$ cat config.mk
export PLATFORM = asap7
export DESIGN_NAME = imm_gen_pipe
export DESIGN_NICKNAME = d
export VERILOG_FILES = /design/src/rtl/imm_gen_pipe.sv
export SDC_FILE = /design/constraint.sdc
export NUM_CORES = 1
export LEC_CHECK = 0
export BUFFER_PORTS_ARGS = -buffer_cell BUFx2_ASAP7_75t_R
export CAP_MARGIN = 20
export CORE_UTILIZATION = 55
export CORNER = BC
export DETAILED_ROUTE_END_ITERATION = 16
export GPL_ROUTABILITY_DRIVEN = 0
export PLACE_DENSITY_LB_ADDON = 0.15
export SYNTH_ARGS = -nofsm -noshare
export SYNTH_HDL_FRONTEND = slang
export SYNTH_SLANG_ARGS = --single-unit
$ cat constraint.sdc
# times in ps, capacitances in fF
create_clock -name clk -period 460 [get_ports clk]
set_clock_uncertainty 5 [all_clocks]
set_input_delay 46 -clock clk [delete_from_list [all_inputs] [get_ports clk]]
set_output_delay 46 -clock clk [all_outputs]
set_load 2 [all_outputs]
$ cat src/rtl/imm_gen_pipe.sv
// imm_gen_pipe: registered RV32I/RV64I immediate generator behind a 2-entry skid buffer
module imm_gen_pipe #(
    parameter int XLEN     = 32,
    parameter int SHIFT_BJ = 1,
    parameter int TAG_W    = 32,
    parameter int CNT_W    = 16
) (
    input  logic             clk,
    input  logic             rst_n,
    input  logic             flush,
    input  logic             in_valid,
    output logic             in_ready,
    input  logic [31:0]      in_inst,
    input  logic [TAG_W-1:0] in_tag,
    output logic             out_valid,
    input  logic             out_ready,
    output logic [XLEN-1:0]  out_imm,
    output logic [2:0]       out_fmt,
    output logic             out_illegal,
    output logic [TAG_W-1:0] out_tag,
    output logic [CNT_W-1:0] ill_count
);
    localparam bit RV64 = (XLEN == 64);
    localparam logic [2:0] F_NONE = 3'd0, F_I = 3'd1, F_S = 3'd2, F_B = 3'd3,
                           F_U = 3'd4, F_J = 3'd5, F_SH = 3'd6, F_INV = 3'd7;

    typedef struct packed {
        logic [XLEN-1:0]  imm;
        logic [2:0]       fmt;
        logic             ill;
        logic [TAG_W-1:0] tag;
    } entry_t;

    typedef enum logic [1:0] {EMPTY, BUSY, FULL} state_t;

    state_t           state_q, state_d;
    entry_t           pri_q, pri_d, skd_q, skd_d, dec;
    logic [CNT_W-1:0] cnt_q, cnt_d;
    logic             accept, drain, is_sh;
    logic [6:0]       op;
    logic [2:0]       f3, fmt;
    logic [5:0]       shamt;
    logic signed [31:0] i_imm, s_imm, b_imm, j_imm, u_imm, imm32;

    always_comb begin
        op    = in_inst[6:0];
        f3    = in_inst[14:12];
        is_sh = (f3 == 3'b001) || (f3 == 3'b101);
        i_imm = 32'($signed(in_inst[31:20]));
        s_imm = 32'($signed({in_inst[31:25], in_inst[11:7]}));
        b_imm = 32'($signed({in_inst[31], in_inst[7], in_inst[30:25], in_inst[11:8], 1'b0}));
        j_imm = 32'($signed({in_inst[31], in_inst[19:12], in_inst[20], in_inst[30:21], 1'b0}));
        b_imm = (SHIFT_BJ != 0) ? b_imm : b_imm >>> 1;
        j_imm = (SHIFT_BJ != 0) ? j_imm : j_imm >>> 1;
        u_imm = {in_inst[31:12], 12'b0};
        shamt = {RV64 && (op == 7'b0010011) && in_inst[25], in_inst[24:20]};
        fmt   = F_INV;
        imm32 = '0;
        case (op)
            7'b0110111, 7'b0010111: begin fmt = F_U; imm32 = u_imm; end
            7'b1101111: begin fmt = F_J; imm32 = j_imm; end
            7'b1100111, 7'b0000011, 7'b0001111, 7'b1110011: begin fmt = F_I; imm32 = i_imm; end
            7'b0100011: begin fmt = F_S; imm32 = s_imm; end
            7'b1100011: begin fmt = F_B; imm32 = b_imm; end
            7'b0010011: begin
                fmt   = is_sh ? F_SH : F_I;
                imm32 = is_sh ? 32'(shamt) : i_imm;
            end
            7'b0110011: fmt = F_NONE;
            7'b0011011: begin
                fmt   = !RV64 ? F_INV : is_sh ? F_SH : F_I;
                imm32 = !RV64 ? '0 : is_sh ? 32'(shamt) : i_imm;
            end
            7'b0111011: fmt = RV64 ? F_NONE : F_INV;
            default: fmt = F_INV;
        endcase
        dec.imm = XLEN'(imm32);
        dec.fmt = fmt;
        dec.ill = (fmt == F_INV);
        dec.tag = in_tag;
    end

    assign in_ready    = rst_n && (state_q != FULL);
    assign out_valid   = (state_q != EMPTY);
    assign accept      = in_valid && in_ready;
    assign drain       = out_valid && out_ready;
    assign out_imm     = pri_q.imm;
    assign out_fmt     = pri_q.fmt;
    assign out_illegal = pri_q.ill;
    assign out_tag     = pri_q.tag;
    assign ill_count   = cnt_q;

    always_comb begin
        state_d = state_q;
        pri_d   = pri_q;
        skd_d   = skd_q;
        cnt_d   = (accept && !flush && dec.ill && !(&cnt_q)) ? cnt_q + 1'b1 : cnt_q;
        if (flush) begin
            state_d = EMPTY;
        end else begin
            case (state_q)
                EMPTY: if (accept) begin
                    pri_d   = dec;
                    state_d = BUSY;
                end
                BUSY: begin
                    pri_d   = (accept && drain) ? dec : pri_q;
                    skd_d   = (accept && !drain) ? dec : skd_q;
                    state_d = (accept && !drain) ? FULL : (!accept && drain) ? EMPTY : BUSY;
                end
                FULL: if (drain) begin
                    pri_d   = skd_q;
                    state_d = BUSY;
                end
                default: state_d = EMPTY;
            endcase
        end
    end

    always_ff @(posedge clk) begin
        if (!rst_n) begin
            state_q <= EMPTY;
            pri_q   <= '0;
            skd_q   <= '0;
            cnt_q   <= '0;
        end else begin
            state_q <= state_d;
            pri_q   <= pri_d;
            skd_q   <= skd_d;
            cnt_q   <= cnt_d;
        end
    end
endmodule

* Yosys cells after proc, flatten, opt, wreduce, memory -nomap -nowiden
Index checks and enable logic that the tools add are counted.
** Storage, ports and cells
- Register bits :: 154
- Latch bits :: 0
- Memory bits (writable) :: 0
- ROM bits :: 0
- Memories :: 0
** Cells by class
- Add/subtract/negate cells :: 1
- Multiply operators :: 0
- Div/mod/pow operators :: 0
- Order comparisons :: 0
- Equal/unequal tests :: 20
- Shifts and indexed selects :: 0
- Mux-type cells :: 13
- Bitwise logic cells :: 2
- Reductions and logical operators :: 24
** Operators by type and width (number)
- 68-bit two-way mux :: 3
- 68-bit one-hot mux with 3 select lines :: 1
- 32-bit one-hot mux with 6 select lines :: 1
- 32-bit two-way mux :: 1
- 7-bit == test (second input constant) :: 4
- 7-bit by 6-bit == test with 1-bit output (second input constant) :: 3
- 3-bit one-hot mux with 7 select lines :: 1
- 16-bit by 1-bit adder with 16-bit output (second input constant) :: 1
- 16-bit AND reduction :: 1
- 7-bit by 5-bit == test with 1-bit output (second input constant) :: 2
- 1-bit logical AND :: 9
- 2-bit inequality test (second input constant) :: 4
- 7-bit by 2-bit == test with 1-bit output (second input constant) :: 1
- 7-bit by 4-bit == test with 1-bit output (second input constant) :: 1
- 3-bit == test (second input constant) :: 2
- 2-bit two-way mux :: 3
- 2-bit one-hot mux with 3 select lines :: 1
- 5-bit AND reduction :: 1
- 1-bit zero test :: 4
- 2-bit OR reduction :: 2
- 4-bit OR reduction :: 1
- 3-bit by 1-bit == test with 1-bit output (second input constant) :: 1
- 3-bit two-way mux :: 1
- 3-bit AND reduction :: 1
- other kinds (9) :: 10

* Logic depth before layout (Yosys ltp)
Gate-level depths: netlist of the first run.
- Depth in word-level cells :: 8
- Mapped depth :: 8

* Worst setup path before layout of the first run
No wires, ideal clock.
- Path type :: input to register
- From :: in in_inst[2]
- To :: reg pri_q, in the netlist out_imm[10]
- Setup time :: 15.2 ps
- Arrival :: 225.0 ps
- Data required time :: 439.8 ps
- Setup slack :: 214.8 ps
- Stages :: 8
- Cells stage by stage :: BUFx2 > OR2x2 > OR4x1 > NAND3x1 > OR3x1 > BUFx2 > AO31x2 > OA211x2
** Between the ends
- Longest elaborated chain between the ends :: 5
- Elaborated cells between the ends (all ways) :: 16
** Ends and longest elaborated chain
- start: declaration :: RTL line 13 : input logic [31:0] in_inst,
- 7-bit == test, or another cell as far along :: RTL line 59 : case (op)
- 4-bit OR reduction or 2-bit OR reduction (tied branches) :: RTL line 59
- 32-bit one-hot mux with 6 select lines * :: RTL line 59
- 68-bit two-way mux (on tied branches) :: RTL line 107, 102
- 68-bit one-hot mux with 3 select lines * :: RTL line 101 : case (state_q)
- end signal: assignment :: RTL line 128 : pri_q <= pri_d;
- end: declaration :: RTL line 37 : entry_t pri_q, pri_d, skd_q, skd_d, dec;
Mark *: on every way between the ends. The rest lies on a longest branch, timed or not. The select of a mux whose other input is x is not followed.
A chain may end at the register's enable or synchronous reset.

* Final worst setup path of the first run
- From :: reg state_q[1]
- To :: out in_ready
** Between the ends
- Longest elaborated chain between the ends :: 2
** Ends and longest elaborated chain
- start: declaration :: RTL line 36 : state_t state_q, state_d;
- start signal: assignment :: RTL line 127 : state_q <= state_d;
- 2-bit inequality test :: RTL line 83 : assign in_ready = rst_n && (state_q != FULL);
- 1-bit logical AND :: RTL line 83
- end: declaration :: RTL line 12 : output logic in_ready,
Every way passes these cells.

==> results of run 1 <==
==> worst min path at each step <==
stage	slack (ps)	endpoint	startpoint	cells after the start
after global placement	35	ill_count[15]	ill_count[15]	1
after floorplan	34	ill_count[15]	ill_count[15]	1
after CTS	0.2	skd_q[4]	in_tag[4]	2
after global routing	0.2	skd_q[13]	in_tag[13]	2
final	3	skd_q[13]	in_tag[13]	2
after detailed placement	35	out_tag[6]	out_tag[6]	1
==> cell families (layout without fill, tap and decap cells) <==
| logic type | after synthesis | count (layout) | synth area share |
|---|---|---|---|
| AO/OA/AOI/OAI | 261 | 261 | 0.303 |
| AND/OR/NAND/NOR | 229 | 229 | 0.191 |
| buffers and inverters | 183 | 332 | 0.0951 |
| flip-flops | 154 | 154 | 0.411 |
==> power groups by stage <==
stage                     Sequential (µW)  Clock (µW)  Combinational, µW
after CTS                             528         461                103
after detailed placement              544           0                100
after floorplan                       542           0               69.1
after global routing                  528         478                111
final                                 528         459                106
after global placement                543           0               98.8
==> Yosys cell counts, drive strengths merged <==
library cell	number
AND2	32
AND3	10
AND4	6
AND5	3
AO21	22
AO211	1
AO22	2
AO221	20
AO31	6
AO32	29
AOI21	2
AOI211	36
BUF	75
DFFHQN	154
INV	108
NAND2	113
NAND3	1
NOR2	9
NOR3	4
OA21	12
OA211	121
OAI21	10
OR2	10
OR3	27
OR4	11
OR5	3
==> per-layer routing <==
layer | vias up | track usage
M1 | 3201 | -
M2 | 4349 | 0.245
M3 | 592 | 0.213
M4 | 119 | 0.0381
M5 | 0 | 0.0297
M6 | 0 | 0
M7 | - | 0
==> sequential cells by signal (all words and copies together), names as in the netlist <==
signal and flops:
out_tag 32, out_imm 32, skd_q 68, state_q 2
ill_count 16, out_illegal 1, out_fmt 3
==> per-stage QoR <==
| step | cell area (µm²) | cells |
|---|---|---|
| final | 126 | 1078 |
| after detailed placement | 119 | 1016 |
| after global routing | 126 | 1078 |
| after global placement | 119 | 1016 |
| after floorplan | 109 | 827 |
| after CTS | 125 | 1061 |
==> cell type report <==
| class | instances | area (µm²) |
|---|---|---|
| fillers | 1003 | 67.5 |
| multi-input cells | 490 | 54.1 |
| flip-flops and latches | 154 | 44.9 |
| repair buffers | 193 | 14.2 |
| inverters | 108 | 4.72 |
| clock buffers | 19 | 3.72 |
| well taps | 102 | 2.97 |
| clock inverters | 12 | 1.12 |
==> critical path: stages, from the launching register on <==
cell	delay [ps]
DFFHQNx1	57
INVx1	27
NAND2x2	44
BUFx3	42
AND2x2	24
BUFx2	15
==> repair_timing <==
item                                   CTS  global route
resized for setup                        0             0
hold buffers                            14            17
setup endpoints to repair                0             0
endpoints found under the hold margin   14            17
==> impl_metrics.py, run 1 <==
metrics = {
    "pwr": {
        "powerDensity_nw_per_um2": 8690,
        "clkPwrFrac": 0.420,
        "sw_frac_of_total": 0.257,
        "p_int_uw": 812,
        "peakVddDrop_mv": 3.16,
        "p_leak_uw": 0.0798,
        "switching_power_uw": 281,
        "seqPwrFrac": 0.483,
        "combPwrFrac": 0.097,
        "p_total_uw": 1090,
    },
    "critical_path": {
        "crit_required_ps": 409,
        "regToRegStartpoint": "state_q[1]",
        "ff2ff_path_depth": 5,
        "rrSetupSlack_ps": 164,
        "worstPathMaxFanout": 28,
        "startpoint": "state_q[1]",
        "setup.worst_path.start_class": "register",
        "critPathCaptureType": "output port",
        "cp_data_arrival_time_ps": 287,
        "r2r-end": "skd_q[30]",
        "worstSetupEndpoint": "in_ready",
        "critPathKind": "register to output port",
    },
    "die": {
        "core_um2": 193,
        "die_area_um2": 259,
        "die_w_um": 16.1,
        "ioPinCount": 155,
        "initial_core_util": 0.566,
        "die_y_um": 16.1,
        "num_rows": 51,
    },
    "synth": {
        "ys_ff_latch": 154,
        "synth-warning-count": 1,
        "ys_seq_area_frac": 0.411,
        "synth_top_cell_by_area": "DFFHQNx1",
        "synth.distinct_cells": 30,
        "yosys-top-cells-area": "DFFHQNx1, OA211x2, NAND2x1",
        "synth_top_cell_area_share": 0.411,
        "netlist_area_um2": 109,
        "netlist_instances": 827,
        "synth_nets": 896,
        "syn_avg_cell_area_um2": 0.132,
    },
    "placement": {
        "numPortBuffers": 154,
        "dp_hpwl_um": 1590,
        "place_ws_ps": 115,
    },
    "finish": {
        "fin_util": 0.651,
        "area_growth_syn_to_layout_pct": 15.1,
        "finalNetCount": 1033,
        "antenna_cells": 0,
        "layout_commonest_cell": "BUFx2",
        "final_cell_mix": "BUFx2, DFFHQNx1, OA211x2",
        "layout-drive-gt1-share": 0.419,
    },
    "global_route": {
        "track_usage": 0.108,
        "grt_pass1_vias": 7658,
        "grt-ovfl-total": 0,
        "grt_max_degree": 104,
        "grt_pass1_wl_um": 3720,
    },
    "routing": {
        "antenna_left": 0,
        "drt_iter0_markers": 268,
        "wl_m2_um": 874,
        "routed-wl-m3_um": 1150,
        "vias": 8261,
        "wl_um": 2360,
        "dr.max_layer_used": "M5",
        "routed-wl-m4_um": 249,
        "drc_errors": 0,
        "via_per_inst": 7.66,
        "first_pass_iters": 4,
        "wl_per_cell_um": 2.19,
    },
    "sta": {
        "finalCriticalPeriod_ps": 338,
        "worst_pin_slew_ps": 211,
        "grt_setup_unrepaired": "no",
        "whs_ps": 3.28,
        "fin_crit_sh": 0.734,
        "fin_ws_ps": 122,
        "relSlewSlack": 0.339,
        "slew_viol_final": 0,
        "finalSetupViolCount": 0,
        "finalSetupTns_ps": 0,
        "fmax_mhz": 2960,
        "hold_viol": 0,
    },
    "cts": {
        "cts_root_buf": "BUFx4",
        "cts_made_buffers": 17,
        "insertion_delay_ps": 62,
        "clock-sinks": 154,
        "cts_setup_buffers": 0,
        "htree_levels": 4,
        "path_clk_slew_ps": 12,
        "cts_tree": "built",
        "cts_buffer_depth": 2,
    },
    "hold_path": {
        "hold_class": "input pin to register",
    },
    "outcome": {
        "outcome": "completed",
    },
    "job": {
        "maxCapViolations": 0,
    },
}
Power figures use the tool's default switching activity.
==> run 2, diff against run 1 <==
Settings changed: CORE_UTILIZATION 55 to 51.
Clock period 460 ps to 309 ps, I/O delays scaled along.
==> run 2 against run 1 <==
  * Setup slack got worse by 96 ps
  * Wire length rose by 2.7%
  * Die area up 6.8%
  * Non-clock buffer count is 65 higher
  * Sequential power rose by 49%
  * Total power rose by 61%
  * Final area grew 5.0%
  * Critical path depth unchanged
  * Via count grew 3.5%
  * Register-to-register slack lost 110 ps
  * Critical path type unchanged
  * Critical endpoint unchanged
==> impl_metrics.py, run 2 (same netlist as run 1, synthesis figures left out) <==
metrics = {
    "outcome": {
        "outcome": "completed",
    },
    "critical_path": {
        "critPathTopFamily": "buffers and inverters",
        "slowest_delay_ps": 58,
        "critPathCaptureType": "output port",
        "slowest_stage": "DFFHQNx1",
        "path_buf_inv": 3,
        "setup.worst_path.start_class": "register",
        "crit_required_ps": 273,
        "cp_cell_sequence": "INVx1 > NAND2x2 > BUFx6f > AND2x2 > BUFx2",
        "worstPathMaxFanout": 83,
        "critPathKind": "register to output port",
        "cp_data_arrival_time_ps": 247,
    },
    "finish": {
        "fin_util": 0.633,
        "layout-drive-gt1-share": 0.456,
        "final_cell_mix": "BUFx2, DFFHQNx1, OA211x2",
        "fillers": 1087,
        "area_growth_syn_to_layout_pct": 20.8,
        "largest_reg_flops": 68,
        "top_register": "skd_q",
        "antenna_cells": 0,
        "layout_commonest_cell": "BUFx2",
        "finalNetCount": 1098,
    },
    "sta": {
        "worst_pin_slew_ps": 137,
        "grt_setup_unrepaired": "no",
        "finalCriticalPeriod_ps": 283,
        "fmax_mhz": 3530,
        "fin_crit_sh": 0.916,
        "relSlewSlack": 0.572,
        "finalSetupTns_ps": 0,
        "finalSetupViolCount": 0,
        "slew_viol_final": 0,
        "hold_viol": 0,
    },
    "pwr": {
        "sw_frac_of_total": 0.242,
        "powerDensity_nw_per_um2": 13400,
        "p_int_uw": 1340,
        "combPwrFrac": 0.099,
        "seqPwrFrac": 0.445,
        "switching_power_uw": 426,
        "peakVddDrop_mv": 4.91,
        "p_leak_uw": 0.0848,
        "clkPwrFrac": 0.456,
    },
    "placement": {
        "dp_hpwl_um": 1560,
        "numPortBuffers": 154,
    },
    "global_route": {
        "grt-ovfl-total": 0,
        "grt_max_degree": 104,
        "grt_pass1_wl_um": 3840,
        "grt_pass1_vias": 7841,
        "track_usage": 0.105,
    },
    "routing": {
        "antenna_left": 0,
        "wl_um": 2420,
        "drc_errors": 0,
        "drt_iter0_markers": 236,
        "first_pass_iters": 4,
        "via_per_inst": 7.45,
        "vias": 8547,
        "wl_per_cell_um": 2.11,
    },
    "die": {
        "die_area_um2": 277,
        "core_um2": 209,
        "die_y_um": 16.6,
        "num_rows": 53,
        "initial_core_util": 0.524,
        "die_w_um": 16.6,
        "ioPinCount": 155,
    },
    "cts": {
        "htree_levels": 4,
        "cts_tree": "built",
        "clock-sinks": 154,
        "path_clk_slew_ps": 12,
        "insertion_delay_ps": 62,
        "cts_buffer_depth": 2,
        "cts_root_buf": "BUFx4",
        "cts_made_buffers": 17,
        "cts_resized": 0,
    },
    "job": {
        "maxCapViolations": 0,
    },
    "hold_path": {
        "hold_class": "input pin to register",
    },
}
[run 2: changes by cell type in the layout (fill, tap and decap cells not counted), sizes merged]
cell / previous run / this run
INV: 120 / 117
BUF: 212 / 281
[run 2: worst reg2reg max path: stages, from the launching register on]
cell	delay, ps
DFFHQNx1	49
OR5x1	47
OR4x1	46
NOR2x1	38
NOR3x1	27
AO21x1	19
OA211x2	25
[run 2: timing repair]
action / in CTS / in global routing
hold endpoints to repair: 82 / 2
hold buffers: 85 / 2
setup buffers: 0 / 0
[run 2: worst paths after layout]
kind           startpoint            to  slack [ps]  cells past startpoint
max            state_q[1]      in_ready          26                      5
min                 rst_n    state_q[0]           3                      3
max reg2reg  ill_count[0]  ill_count[6]          51                      6
min reg2reg    out_tag[8]    out_tag[8]          35                      1
[run 2: layout make-up]
class                           instances  area (µm²)  area share
Clock inverter                          9       0.846     0.00640
Tap cell                              106        3.09      0.0234
Timing Repair Buffer                  258        19.3       0.147
Sequential cell                       154        44.9       0.340
Inverter                              108        4.72      0.0358
Multi-Input combinational cell        490        54.1       0.410
Clock buffer                           23        5.03      0.0381
[run 2: per-stage QoR]
step	power [µW]	instance area, µm²	setup WS (ps)	cells	hold slack, ps
after global routing	1800	132	14.8	1148	0.105
after CTS	1770	132	16.9	1146	0.0533
after floorplan	910	109	71.4	827	33.9
after detailed placement	960	120	48.3	1029	35.0
final	1760	132	26.0	1148	2.53
after global placement	960	120	50.6	1029	35.2
[run 2: power by group through the flow]
stage	registers (µW)	logic, µW	clock network, µW
after floorplan	807	103	0
after global placement	809	150	0
after detailed placement	809	151	0
after CTS	786	174	809
after global routing	785	183	832
final	785	175	803
[run 2: routing by layer]
metal	GRT usage	wire length (µm)	up-vias
M3	0.209	1190	565
M6	0	0	0
M4	0.0275	234	116
M7	0	0	-
M2	0.240	899	4534
M1	-	-	3332
M5	0.0335	96	0
==> run 3, diff against run 2 <==
Settings changed: PLACE_DENSITY from default to 0.78, PLACE_DENSITY_LB_ADDON 0.15 to default, SLEW_MARGIN from default to 25.
==> run 3 against run 2 <==
  * Critical path type unchanged
  * Clock power is 13% lower
  * Count of clock-buffer cells in the layout is 2 lower
  * Setup slack worse by 18 ps
  * Final cell count is 0.17% lower
  * Total power is 6.1% lower
  * Sequential share of layout area is 0.30 points higher
  * Worst hold slack worse by 0.48 ps
  * Final area is 0.84% lower
==> impl_metrics.py, run 3 (same netlist as run 1, synthesis figures left out) <==
metrics = {
    "finish": {
        "fillers": 1031,
        "final_cell_area_um2": 131,
        "layout_commonest_cell": "BUFx2",
        "layout-drive-gt1-share": 0.457,
        "final_cell_mix": "BUFx2, DFFHQNx1, OA211x2",
        "multiInputGateArea_um2": 54.1,
        "area_growth_syn_to_layout_pct": 19.8,
        "largest_reg_flops": 68,
        "regArea_um2": 44.9,
        "top_register": "skd_q",
        "antenna_cells": 0,
        "layoutNonFillerInstCount": 1146,
        "finalNetCount": 1096,
    },
    "sta": {
        "fin_crit_sh": 0.975,
        "worst_pin_slew_ps": 155,
        "hold_viol": 0,
        "grt_setup_unrepaired": "no",
        "slew_viol_final": 0,
        "finalSetupViolCount": 0,
        "finalSetupTns_ps": 0,
        "fmax_mhz": 3320,
        "finalCriticalPeriod_ps": 301,
        "relSlewSlack": 0.515,
    },
    "critical_path": {
        "worstPathMaxFanout": 83,
        "setup.worst_path.start_class": "register",
        "regToRegStartpoint": "ill_count[0]",
        "crit_required_ps": 273,
        "startpoint": "state_q[1]",
        "cp_data_arrival_time_ps": 265,
        "critPathCaptureType": "output port",
        "critPathKind": "register to output port",
    },
    "routing": {
        "wl_um": 2330,
        "wl_m2_um": 889,
        "wl_per_cell_um": 2.03,
        "vias": 8432,
        "routed-wl-m4_um": 262,
        "drc_errors": 0,
        "via_per_inst": 7.36,
        "first_pass_iters": 4,
        "antenna_left": 0,
        "drt_iter0_markers": 283,
        "routed-wl-m3_um": 1080,
    },
    "die": {
        "die_w_um": 16.6,
        "ioPinCount": 155,
        "core_um2": 209,
        "num_rows": 53,
        "die_area_um2": 277,
        "initial_core_util": 0.524,
        "die_y_um": 16.6,
    },
    "cts": {
        "cts_root_buf": "BUFx4",
        "cts_tree": "built",
        "path_clk_slew_ps": 13,
        "insertion_delay_ps": 63,
        "clock-sinks": 154,
        "cts_made_buffers": 17,
        "htree_levels": 4,
        "cts_buffer_depth": 2,
    },
    "placement": {
        "numPortBuffers": 154,
        "dp_cells": 1025,
        "dp_hpwl_um": 1520,
        "post_dp_cell_area_um2": 119,
    },
    "pwr": {
        "peakVddDrop_mv": 4.64,
        "p_leak_uw": 0.0835,
        "p_total_uw": 1660,
        "powerDensity_nw_per_um2": 12600,
    },
    "global_route": {
        "grt_pass1_wl_um": 3740,
        "grt-ovfl-total": 0,
        "track_usage": 0.101,
        "grt_pass1_vias": 7685,
        "grt_max_degree": 104,
    },
    "hold_path": {
        "hold_class": "input pin to register",
        "worstHoldStart": "in_inst[26]",
    },
    "job": {
        "maxCapViolations": 0,
    },
    "outcome": {
        "outcome": "completed",
    },
}
run 3: cell count changes in the layout (fill, tap and decap cells not counted), moves of 2 or more:
| cell | before | now |
|---|---|---|
| BUFx3 | 12 | 9 |
| BUFx2 | 241 | 244 |
| BUFx24 | 3 | 0 |
| BUFx6f | 5 | 3 |
run 3: worst max-delay path: stages, from the launching register on:
cell	delay (ps)
DFFHQNx2	56
INVx2	18
NAND2x2	8
BUFx8	30
AND2x2	35
BUFx2	16
run 3: area by class of cell:
class	instances	area share
Multi-Input combinational cell	490	0.413
Sequential cell	154	0.343
Timing Repair Buffer	256	0.146
Inverter	108	0.0362
Clock buffer	21	0.0298
Tap cell	106	0.0236
Clock inverter	11	0.00813
run 3: path summary, 6_finish.rpt:
kind / cells after the start / slack [ps] / to
max: 5 / 8 / in_ready
min: 3 / 2 / out_imm[26]
max reg2reg: 6 / 50 / ill_count[9]
min reg2reg: 1 / 35 / out_tag[21]
run 3: metrics by stage:
stage	utilization	hold slack, ps	worst slack [ps]
floorplan	-	33.9	71.4
CTS	0.627	0.223	8.73
finish	0.628	2.06	7.84
global route	0.628	0.548	7.50
global placement	0.572	35.2	44.7
detailed placement	0.572	35.0	41.9
run 3: timing repair:
| action | in CTS | in global routing |
|---|---|---|
| setup buffers | 0 | 0 |
| hold buffers | 88 | 1 |
| endpoints found under the setup margin | 0 | 1 |
| gates resized for setup | 0 | 3 |
| hold endpoints to repair | 85 | 1 |
run 3: per-layer routing:
metal / vias to the layer above / share of wire / track usage
M4: 102 / 0.11 / 0.0290
M3: 561 / 0.46 / 0.188
M6: 0 / 0 / 0
M1: 3328 / - / -
M2: 4441 / 0.38 / 0.247
M5: 0 / 0.040 / 0.0315
M7: - / 0 / 0
run 3: report_power, final:
part           switching, µW  total (µW)  internal [µW]
logic                   88.0         174           85.6
clock network            325         697            372
registers               10.3         785            775
total                    423        1660           1230
